===== src/rtl/mac_pkg.sv =====
// ---------------------------------------------------------------------------
// mac_pkg
//
// Shared constants and helpers for the pipelined multiply-accumulate block.
// Neighbouring blocks import this package so that they can align their own
// strobes with the MAC output without hard-coding its latency.
//
// Contents:
//   clog2       - ceiling log2 of a positive integer (1 for value <= 1)
//   prod_width  - full unsigned product width for given operand widths
//   mac_lat     - input-sample to out_valid latency in cycles
//   DEF_*       - default parameter values of pipelined_mac_acc
//   PROD_WIDTH  - product width for the default operand widths
//   LAT         - latency for the default multiplier width
// ---------------------------------------------------------------------------
package mac_pkg;

    localparam int DEF_A_WIDTH   = 4;
    localparam int DEF_B_WIDTH   = 4;
    localparam int DEF_ACC_WIDTH = 16;

    function automatic int clog2(input int value);
        int result;
        int v;
        result = 0;
        v      = value - 1;
        while (v > 0) begin
            result = result + 1;
            v      = v >> 1;
        end
        if (result == 0) begin
            result = 1;
        end
        return result;
    endfunction

    function automatic int prod_width(input int a_width, input int b_width);
        return a_width + b_width;
    endfunction

    // One register per partial-product row, plus the accumulate register
    // that also drives out_valid.
    function automatic int mac_lat(input int b_width);
        return b_width + 1;
    endfunction

    localparam int PROD_WIDTH = prod_width(DEF_A_WIDTH, DEF_B_WIDTH);
    localparam int LAT        = mac_lat(DEF_B_WIDTH);

endpackage


===== src/rtl/mac_pp_stage.sv =====
// ---------------------------------------------------------------------------
// mac_pp_stage
//
// One row of the unsigned array multiplier. Stage K adds the K-th partial
// product row (a AND b[K], shifted left by K) to the running partial sum and
// registers it together with the operands and framing bits that later
// stages still need.
//
// Handshake: valid_in qualifies a_in/b_in/sum_in/last_in in the same cycle.
// There is no backpressure; every stage accepts whatever arrives. A bubble
// (valid_in=0) moves through as valid_out=0 and the data registers keep
// their previous contents, which downstream logic must treat as don't-care.
//
// Ports:
//   clk, reset         - rising-edge clock, synchronous active-high reset
//   valid_in, last_in  - framing bits from the previous stage
//   a_in, b_in         - multiplicand and multiplier travelling with the sum
//   sum_in             - partial sum P_(K-1) (all zeros for K=0)
//   valid_out, last_out, a_out, b_out, sum_out - registered copies; sum_out
//                        holds P_K
// ---------------------------------------------------------------------------
module mac_pp_stage
    import mac_pkg::*;
#(
    parameter int A_WIDTH = 4,
    parameter int B_WIDTH = 4,
    parameter int K       = 0
) (
    input  logic                                     clk,
    input  logic                                     reset,
    input  logic                                     valid_in,
    input  logic                                     last_in,
    input  logic [A_WIDTH-1:0]                       a_in,
    input  logic [B_WIDTH-1:0]                       b_in,
    input  logic [prod_width(A_WIDTH, B_WIDTH)-1:0]  sum_in,
    output logic                                     valid_out,
    output logic                                     last_out,
    output logic [A_WIDTH-1:0]                       a_out,
    output logic [B_WIDTH-1:0]                       b_out,
    output logic [prod_width(A_WIDTH, B_WIDTH)-1:0]  sum_out
);

    localparam int PW = prod_width(A_WIDTH, B_WIDTH);

    logic [PW-1:0] row;
    logic [PW-1:0] sum_next;

    // The row only occupies bits [A_WIDTH+K-1:K]; the add result fits in
    // A_WIDTH+K+1 bits, so holding it at the full product width never loses
    // information.
    always_comb begin
        row      = '0;
        if (b_in[K]) begin
            row = PW'(a_in) << K;
        end
        sum_next = sum_in + row;
    end

    always_ff @(posedge clk) begin
        if (reset) begin
            valid_out <= 1'b0;
            last_out  <= 1'b0;
            a_out     <= '0;
            b_out     <= '0;
            sum_out   <= '0;
        end else begin
            valid_out <= valid_in;
            // Data only moves with a valid sample; bubbles leave it alone.
            if (valid_in) begin
                last_out <= last_in;
                a_out    <= a_in;
                b_out    <= b_in;
                sum_out  <= sum_next;
            end
        end
    end

endmodule


===== src/rtl/pipelined_mac_acc.sv =====
// ---------------------------------------------------------------------------
// pipelined_mac_acc
//
// Streaming unsigned multiply-accumulate. Each valid operand pair is
// multiplied in a B_WIDTH-stage array multiplier (one partial-product row per
// stage) and the product is added to a group accumulator. in_last closes the
// group: the final sum is presented on out_acc with a one-cycle out_valid
// strobe, and the accumulator restarts at zero for the next pair.
//
// Handshake: in_valid qualifies in_a, in_b and in_last in the same cycle.
// There is no ready; the block accepts one pair every cycle. out_valid is a
// single-cycle strobe; out_acc and out_overflow hold their value until the
// next strobe.
//
// Latency: a pair sampled at edge t updates the accumulator at edge t+B_WIDTH;
// out_valid is high in the following cycle (mac_lat(B_WIDTH) cycles).
//
// Overflow: the accumulator add is done one bit wider than ACC_WIDTH; the
// carry-out is made sticky across the group. With SATURATE=1 a group that
// overflowed stays at all-ones; with SATURATE=0 it wraps modulo 2^ACC_WIDTH.
//
// Ports:
//   clk, reset    - rising-edge clock, synchronous active-high reset
//   in_valid      - operand pair valid
//   in_a, in_b    - multiplicand / multiplier (unsigned)
//   in_last       - with in_valid, ends the current group
//   out_valid     - group result strobe
//   out_acc       - group sum (held between strobes)
//   out_overflow  - group overflowed (held between strobes)
// ---------------------------------------------------------------------------
module pipelined_mac_acc
    import mac_pkg::*;
#(
    parameter int A_WIDTH   = DEF_A_WIDTH,
    parameter int B_WIDTH   = DEF_B_WIDTH,
    parameter int ACC_WIDTH = DEF_ACC_WIDTH,
    parameter bit SATURATE  = 1'b1
) (
    input  logic                 clk,
    input  logic                 reset,
    input  logic                 in_valid,
    input  logic [A_WIDTH-1:0]   in_a,
    input  logic [B_WIDTH-1:0]   in_b,
    input  logic                 in_last,
    output logic                 out_valid,
    output logic [ACC_WIDTH-1:0] out_acc,
    output logic                 out_overflow
);

    localparam int PW = prod_width(A_WIDTH, B_WIDTH);

    // Index k of each chain is the input of stage k; index B_WIDTH is the
    // output of the last multiply stage.
    logic [B_WIDTH:0][PW-1:0]      sum_chain;
    logic [B_WIDTH:0][A_WIDTH-1:0] a_chain;
    logic [B_WIDTH:0][B_WIDTH-1:0] b_chain;
    logic [B_WIDTH:0]              valid_chain;
    logic [B_WIDTH:0]              last_chain;

    assign sum_chain[0]   = '0;
    assign a_chain[0]     = in_a;
    assign b_chain[0]     = in_b;
    assign valid_chain[0] = in_valid;
    assign last_chain[0]  = in_last;

    for (genvar k = 0; k < B_WIDTH; k++) begin : g_stage
        mac_pp_stage #(
            .A_WIDTH (A_WIDTH),
            .B_WIDTH (B_WIDTH),
            .K       (k)
        ) u_stage (
            .clk       (clk),
            .reset     (reset),
            .valid_in  (valid_chain[k]),
            .last_in   (last_chain[k]),
            .a_in      (a_chain[k]),
            .b_in      (b_chain[k]),
            .sum_in    (sum_chain[k]),
            .valid_out (valid_chain[k+1]),
            .last_out  (last_chain[k+1]),
            .a_out     (a_chain[k+1]),
            .b_out     (b_chain[k+1]),
            .sum_out   (sum_chain[k+1])
        );
    end

    // The operands leaving the last stage have no consumer.
    logic unused_chain_tail;
    assign unused_chain_tail = ^{a_chain[B_WIDTH], b_chain[B_WIDTH]};

    logic [PW-1:0] product;
    logic          product_valid;
    logic          product_last;

    assign product       = sum_chain[B_WIDTH];
    assign product_valid = valid_chain[B_WIDTH];
    assign product_last  = last_chain[B_WIDTH];

    // Running group state. Clearing acc_q/sticky_q when a group closes is
    // what makes the next pair start from acc_base = 0.
    logic [ACC_WIDTH-1:0] acc_q;
    logic                 sticky_q;

    logic [ACC_WIDTH:0]   sum_wide;
    logic                 ovf_now;
    logic [ACC_WIDTH-1:0] acc_next;

    always_comb begin
        sum_wide = {1'b0, acc_q} + {{(ACC_WIDTH + 1 - PW){1'b0}}, product};
        ovf_now  = sum_wide[ACC_WIDTH] | sticky_q;
        acc_next = sum_wide[ACC_WIDTH-1:0];
        // Once saturated the group stays pinned at all-ones even when later
        // products are zero and produce no fresh carry.
        if (SATURATE && ovf_now) begin
            acc_next = '1;
        end
    end

    always_ff @(posedge clk) begin
        if (reset) begin
            acc_q        <= '0;
            sticky_q     <= 1'b0;
            out_valid    <= 1'b0;
            out_acc      <= '0;
            out_overflow <= 1'b0;
        end else begin
            out_valid <= product_valid & product_last;
            if (product_valid) begin
                if (product_last) begin
                    out_acc      <= acc_next;
                    out_overflow <= ovf_now;
                    acc_q        <= '0;
                    sticky_q     <= 1'b0;
                end else begin
                    acc_q    <= acc_next;
                    sticky_q <= ovf_now;
                end
            end
        end
    end

endmodule


===== config.mk =====
export PLATFORM = ihp-sg13g2
export DESIGN_NAME = pipelined_mac_acc
export DESIGN_NICKNAME = d
export VERILOG_FILES = /design/src/rtl/mac_pkg.sv /design/src/rtl/mac_pp_stage.sv /design/src/rtl/pipelined_mac_acc.sv
export SDC_FILE = /design/constraint.sdc
export NUM_CORES = 1
export LEC_CHECK = 0
export ABC_AREA = 1
export ABC_CLOCK_PERIOD_IN_PS = 2000
export CAP_MARGIN = 20
export CORE_ASPECT_RATIO = 0.7
export CORE_MARGIN = 20
export CORE_UTILIZATION = 35
export CTS_BUF_LIST = sg13g2_buf_8 sg13g2_buf_16
export DETAILED_ROUTE_END_ITERATION = 6
export DONT_BUFFER_PORTS = 1
export SYNTH_ARGS = -nofsm -noshare
export SYNTH_HDL_FRONTEND = slang
export SYNTH_SLANG_ARGS = --single-unit

===== constraint.sdc =====
create_clock -name clk -period 2 [get_ports clk]
set_clock_uncertainty 0.1 [all_clocks]
set_input_delay 0 -clock clk [delete_from_list [all_inputs] [get_ports clk]]
set_output_delay 0 -clock clk [all_outputs]
set_load 0.005 [all_outputs]

==> key figures, run 1 <==
STA
  – Final setup fails: 0
  – Peak Freq: 0.549 GHz
  – Post-layout min period: 1.82 ns
  – Worst slew pin tran: 0.199 ns
  – Max Slew Vio Count: 0
  – Max-fanout violation count: 1
  – Final Hold Fails: 0
  – Slew headroom: 0.921
  – Setup Total Neg Slack: 0 ns
  – Fin worst setup slack: 0.177 ns
  – Crit share post-route: 0.912

Power
  – Pwr Density: 455 nW/um^2
  – Leakage dissipation: 0.799 uW
  – Power Total: ~4300 uW
  – Peak VDD IR: 35.4 mV

Setup path
  – Delay-heaviest family, CP: simple AND/OR/NAND/NOR gates
  – Worst path cell trace: nand2_2 > o21ai_1 > nand2_2 > nand2_2 > nand2_2 > nand2_2 > nand3_1 > nand2_2 > nand2_2 > nand2_2 > nand4_1 > nor3_2 > nor2b_2 > buf_8 > nand2_2 > nand2_1 > a21oi_1
  – FF-to-FF path depth: 17
  – Startpoint Class: flop
  – R2r setup slk: 0.18 ns
  – Setup CP Type: flop to flop
  – CP Max Fanout: 8
  – CP most frequent cell: nand2_2
  – Crit path buf inv count: 1
  – Worst EP required: 2.06 ns
  – Worst setup EP type: flop
  – Worst reg2reg path startpoint: g_stage[3].u_stage.sum_out[0]
  – Critical path's largest stage delay: 0.20 ns
  – R2r endpoint: acc_q[5]
  – Critical Path AT: 1.89 ns
  – Slowest CP cell: dfrbpq_2

Status
  – Violated checks: max-fanout violations
  – Status: finished with violations

Job
  – Maxcap violations: 0

CTS
  – TritonCTS clock tree: built
  – H-tree levels: 4
  – Clock sink count: between 80 and 90
  – Clock-pin transition on the worst setup and hold timing paths: 0.03 ns
  – Bufs on Longest Clock Path: 2
  – Root Driver: buf_8
  – Worst-Skew Late Latency: 0.29 ns
  – CTS Buf Count: 17

Die
  – Die Y: 165 microns
  – Effective utilization at floorplan: 0.363
  – I/O pin total: 30
  – Die area: 36100 sq um
  – Rows: 32
  – Tapcells: 0
  – Die span in x: 219 microns
  – Core ar.: around 22000 sq um

Layout
  – Filler cells: 1319
  – Area delta synth->final: 21.3%
  – Share of layout cells above drive strength 1: 0.0849
  – Final instance area: 9470 sq um
  – Layout net count: 640
  – Diode count: 0

Hold path
  – Hold Path Cell Cnt: 3
  – Type of the most critical hold path: primary input to flop
  – Hold path start: in_b[3]
  – Hold endpoint: g_stage[0].u_stage.b_out[3]

Synthesis
  – Yosys warns: 1
  – Synth area leader: dfrbpq_1
  – Synth top area share: 0.539
  – Syn Inst Count: 501
  – Yosys cell types: 24
  – Sequential share of the synthesized area: 0.539
  – Mean Syn Cell Area: 15.6 sq um
  – Number of synthesized register bits: 86
  – Top cells by area, synth: dfrbpq_1 (54%), nand2_1 (9.1%), a21oi_1 (7.8%)
  – Netlist Area Pre-Place: 7810 sq um

Routing
  – Via-to-Cell Ratio: 5.30
  – WL/cell: approximately 20 microns
  – DR iter-0 viols: 147
  – DRT antenna net count: 0
  – Pre-antenna DRT Iters: 4
  – DR DRC count: 0
  – Wirelength, routed: roughly 13000 microns
  – Vias: around 3400

Place
  – Buffers on Ports: 0
  – Detailed Place HPWL: 9270 microns
  – Pre-CTS WS: 0.0651 ns
  – RD Place Congestion: 0.470
  – DP Area: between 8000 and 9000 sq um

Global routing
  – All-Layer GR Usage: 0.0487
  – Initial antenna violation count: 0
  – First-pass GRT wire length: ~21000 microns
  – GRT overflow: 0
  – Vias in the first global route: 3364
  – Largest net degree at the start of global routing: 33
power by group:
part / switching, uW / internal (uW) / total (uW)
Clock: 550 / 1210 / 1760
Combinational: 89.3 / 46.0 / 135
Sequential: 23.1 / 2390 / 2410
Total: 662 / 3640 / 4310
stage by stage:
step / cells / hold WS [ns] / util
after CTS: 622 / 0.0626 / 0.434
after global routing: 636 / 0.0694 / 0.440
after global placement: 584 / -0.0196 / 0.388
after floorplan: 586 / 0.00416 / -
final: 636 / 0.0826 / 0.440
after detailed placement: 584 / -0.0194 / 0.388
how the worst max path moves through the flow:
stage,cells past startpoint,startpoint,to
6_report,17,g_stage[3].u_stage.sum_out[0],acc_q[5]
5_1_grt,17,g_stage[3].u_stage.sum_out[0],acc_q[9]
4_1_cts,17,g_stage[3].u_stage.sum_out[0],acc_q[4]
3_5_place_dp,17,g_stage[3].u_stage.sum_out[0],acc_q[4]
3_3_place_gp,17,g_stage[3].u_stage.sum_out[0],acc_q[14]
2_1_floorplan,18,g_stage[3].u_stage.sum_out[0],acc_q[3]
per-layer routing:
metal   track usage  routed length [microns]  part of all wire  up-vias
Metal1            -                        -                 -     1844
Metal2        0.120                     6590              0.52     1462
Metal3       0.0797                     5740              0.46       65
Metal4            0                      231             0.018        0
Metal5            0                        0                 0        -
sequential cells by signal, indices dropped and copies added (netlist names):
name	count
sticky_q	1
out_overflow	1
g_stage.u_stage.a_out	12
g_stage.u_stage.sum_out	25
g_stage.u_stage.valid_out	4
out_valid	1
out_acc	16
g_stage.u_stage.b_out	6
acc_q	16
g_stage.u_stage.last_out	4
synth_stat cells:
| cell type | count |
|---|---|
| nor3_1 | 1 |
| a21o_1 | 1 |
| nand2_1 | 98 |
| buf_1 | 23 |
| nor3_2 | 2 |
| nand3_1 | 13 |
| dfrbpq_1 | 86 |
| buf_4 | 1 |
| nor2_2 | 4 |
| nor2_1 | 14 |
| tiehi | 1 |
| xnor2_1 | 22 |
| nand4_1 | 1 |
| nor2b_1 | 6 |
| o21ai_1 | 64 |
| buf_8 | 1 |
| nand2b_1 | 2 |
| nand2_2 | 22 |
| inv_1 | 60 |
| a21oi_1 | 67 |
| buf_16 | 1 |
| and2_1 | 1 |
| a21oi_2 | 2 |
| xor2_1 | 8 |
cell type report:
cell class / count / area (sq um) / share of cell area
flip-flops and latches: 86 / 4220 / 0.445
repair buffers: 49 / 472 / 0.0498
tie cells: 86 / 624 / 0.0659
clock inverters: 10 / 54.4 / 0.00575
inverters: 60 / 327 / 0.0345
multi-input cells: 328 / 3030 / 0.320
clock buffers: 17 / 749 / 0.0791
cell usage in the layout (no fill, tap or decap), types with 2 or more instances in the layout:
master	count
nor2_2	4
o21ai_1	64
tiehi	86
inv_1	70
buf_1	37
nand2_1	97
nor2b_1	5
a21oi_2	3
buf_8	2
nand2_2	23
dlygate4sd3_1	11
nand3_1	13
dfrbpq_2	3
a21oi_1	66
nor2_1	14
buf_16	16
xnor2_1	22
nand2b_1	2
xor2_1	8
nor3_2	2
dfrbpq_1	83
worst min-delay path, cell delays in order:
cell and delay, ns:
inv_1 0.02, a21oi_1 0.05, dlygate4sd3_1 0.36
cell families after synthesis:
kind of cell,after synthesis,share of synthesized area
xor gates and xnor gates,30,0.0557
DFF,86,0.539
buffers and inverters,86,0.0739
other,1,0.000929
AOI/OAI and AO/OA,134,0.157
and+or+nand+nor,164,0.173
repair_timing:
| action | CTS | global route |
|---|---|---|
| hold endpoints to repair | 51 | 0 |
| gates resized for setup | 0 | 7 |
| endpoints found under the setup margin | 0 | 29 |
| hold buffers | 11 | 0 |
| setup buffers | 0 | 7 |
(Power assumes the default switching activity.)
==> run 2: changes to the inputs <==
--- a/config.mk
+++ b/config.mk
@@ -6,7 +6,7 @@
 export NUM_CORES = 1
 export LEC_CHECK = 0
 export ABC_AREA = 1
-export ABC_CLOCK_PERIOD_IN_PS = 2000
+export ABC_CLOCK_PERIOD_IN_PS = 1800
 export CAP_MARGIN = 20
 export CORE_ASPECT_RATIO = 0.7
 export CORE_MARGIN = 20
==> constraint.sdc (replaced) <==
create_clock -name clk -period 1.8 [get_ports clk]
set_clock_uncertainty 0.1 [all_clocks]
set_input_delay 0 -clock clk [delete_from_list [all_inputs] [get_ports clk]]
set_output_delay 0 -clock clk [all_outputs]
set_load 0.1 [all_outputs]
==> run 2 against run 1 <==
  * The flow finishes with violations (negative hold slack, max-fanout violations)
  * First-iteration DRC count fell by 1.4%
  * Sequential share of layout area fell by 1.7 points
  * Fmax rose by 8.1%
  * Core utilization rose by 1.8 points
  * Final area rose by 4.1%
  * Wire length rose by 5.3%
  * Non-clock buffer count rose by 22
  * Critical path depth did not move
  * Combinational power rose by 10%
  * Cell count rose by 3.5%
  * Largest cell class unchanged
==> key figures, run 2 (synthesized netlist as in run 1, its figures left out) <==
Place
  – Detailed Place HPWL: 9510 microns
  – DP Area: 8400 sq um
  – Pre-CTS WS: -0.0206 ns
  – Buffers on Ports: 0
  – RD Place Congestion: 0.470

Layout
  – Diode count: 0
  – Layout net count: between 600 and 700
  – Max reg flops: 25
  – Biggest regs: g_stage.u_stage.sum_out (25), acc_q (16), out_acc (16)
  – Filler cells: 1292
  – Commonest non-fill, non-tap cells in the layout: tiehi (86), dfrbpq_1 (82), nand2_1 (81), inv_1 (70), o21ai_1 (64)
  – Area taken by flip-flops and latches: roughly 4200 sq um
  – Multi-input gate area: 3140 sq um
  – Share of layout cells above drive strength 1: 0.126
  – Biggest register: g_stage.u_stage.sum_out
  – Final Util: 0.458
  – Area delta synth->final: 26.2%
  – Leading cell type in the layout, fill and taps excluded: tiehi
  – Final instance area: 9860 sq um

Power
  – Power Total: ~4800 uW
  – Peak VDD IR: 11.9 mV
  – Leakage dissipation: 0.783 uW
  – Pwr Density: about 490 nW/um^2

STA
  – Worst slew pin tran: 0.444 ns
  – Max-fanout violation count: 1
  – Final setup fails: 0
  – Peak Freq: between 0.5 and 0.6 GHz
  – RSZ-0062 raised after global routing: yes
  – Slew headroom: 0.823
  – Final Hold Fails: 15
  – Fin worst setup slack: 0.113 ns
  – Max Slew Vio Count: 0
  – Setup Total Neg Slack: 0 ns
  – Crit share post-route: 0.937
  – Hold slack: -0.342 ns
  – Post-layout min period: between 1.5 and 2 ns

Setup path
  – Critical Path AT: between 1.5 and 2 ns
  – Crit path buf inv count: 1
  – Slowest CP cell: dfrbpq_2
  – Worst path cell trace: nand2_2 > o21ai_1 > nand2_2 > nand2_2 > nand2_2 > nand2_2 > nand3_1 > nand2_2 > nand2_2 > nand2_2 > nand4_1 > nor3_2 > nor2b_2 > buf_2 > nand2_1 > nand2_1 > a21oi_2
  – Crit path depth: 17
  – Startpoint Class: flop
  – CP startpoint: acc_q[0]
  – Critical path's largest stage delay: 0.19 ns
  – Worst EP required: about 1.9 ns
  – Critical Path Sink: acc_q[1]
  – Setup CP Type: flop to flop
  – Worst setup EP type: flop
  – CP most frequent cell: nand2_2
  – R2r endpoint: acc_q[1]
  – R2r setup slk: about 0.11 ns
  – CP Max Fanout: 4
  – Worst reg2reg path startpoint: acc_q[0]
  – FF-to-FF path depth: 17
  – Delay-heaviest family, CP: simple AND/OR/NAND/NOR gates

Die
  – Die area: 36100 sq um
  – Die span in x: 219 microns
  – Die Y: approximately 160 microns
  – I/O pin total: 30
  – Rows: 32
  – Core ar.: 21500 sq um
  – Tapcells: 0
  – Effective utilization at floorplan: 0.363

CTS
  – Bufs on Longest Clock Path: 2
  – Root Driver: buf_8
  – Worst-Skew Late Latency: 0.30 ns
  – Clock sink count: 86
  – TritonCTS clock tree: built
  – H-tree levels: 4
  – Clock-pin transition on the worst setup and hold timing paths: roughly 0.03 ns
  – CTS Buf Count: 17
  – Hold_buf cts: 23

Routing
  – Post-route Metal2 wirelength: 7160 microns
  – DRT antenna net count: 0
  – DR DRC count: 0
  – Wirelength, routed: around 13000 microns
  – DR iter-0 viols: 145
  – Via-to-Cell Ratio: ~5.2
  – Pre-antenna DRT Iters: 4
  – Metal3 wire len: 5830 microns
  – Wire length on Metal4: about 230 microns
  – WL/cell: ~20 microns
  – Vias: 3434

Job
  – Maxcap violations: 0

Global routing
  – Vias in the first global route: 3552
  – Largest net degree at the start of global routing: 33
  – All-Layer GR Usage: 0.0512
  – Initial antenna violation count: 0
  – First-pass GRT wire length: 21400 microns
  – GRT overflow: 0

Status
  – Violated checks: negative hold slack, max-fanout violations
  – Status: finished with violations

Hold path
  – Type of the most critical hold path: primary input to flop
==> run 2: report_power, final <==
group / internal (uW) / switching [uW]
clock network: 1350 / 615
registers: 2650 / 26.3
logic: 58.0 / 91.4
total: 4050 / 733
==> run 2: worst min-delay path by stage <==
stage / start / slack, ns / depth (start not counted) / end
3_3_place_gp: in_valid / -0.02 / 1 / g_stage[0].u_stage.b_out[3]
4_1_cts: reset / -0.34 / 1 / acc_q[11]
2_1_floorplan: in_b[1] / 0.004 / 2 / g_stage[0].u_stage.b_out[1]
3_5_place_dp: in_valid / -0.02 / 1 / g_stage[0].u_stage.last_out
6_report: reset / -0.34 / 1 / acc_q[12]
5_1_grt: reset / -0.37 / 1 / acc_q[12]
==> run 2: layer usage <==
metal / vias up / GRT usage / share of wire
Metal1: 1891 / - / -
Metal2: 1493 / 0.129 / 0.54
Metal3: 50 / 0.0816 / 0.44
Metal4: 0 / 0.000380 / 0.017
Metal5: - / 0 / 0
==> run 2: layout make-up <==
class / count / share of cell area
clock buffers: 17 / 0.0760
clock inverters: 10 / 0.00552
repair buffers: 71 / 0.0760
tie cells: 86 / 0.0633
inverters: 60 / 0.0331
flip-flops and latches: 86 / 0.428
multi-input cells: 328 / 0.318
==> run 2: per-stage QoR <==
step,instances,hold slack (ns)
5_1_grt,658,-0.366
4_1_cts,642,-0.336
6_report,658,-0.342
3_5_place_dp,590,-0.0176
3_3_place_gp,590,-0.0178
2_1_floorplan,586,0.00416
==> run 2: timing repair <==
item / in CTS / in global routing
pin swaps: 2 / 8
endpoints found under the hold margin: 53 / 15
setup endpoints to repair: 1 / 35
setup buffers: 2 / 14
cloned: 0 / 0
gates resized for setup: 0 / 36
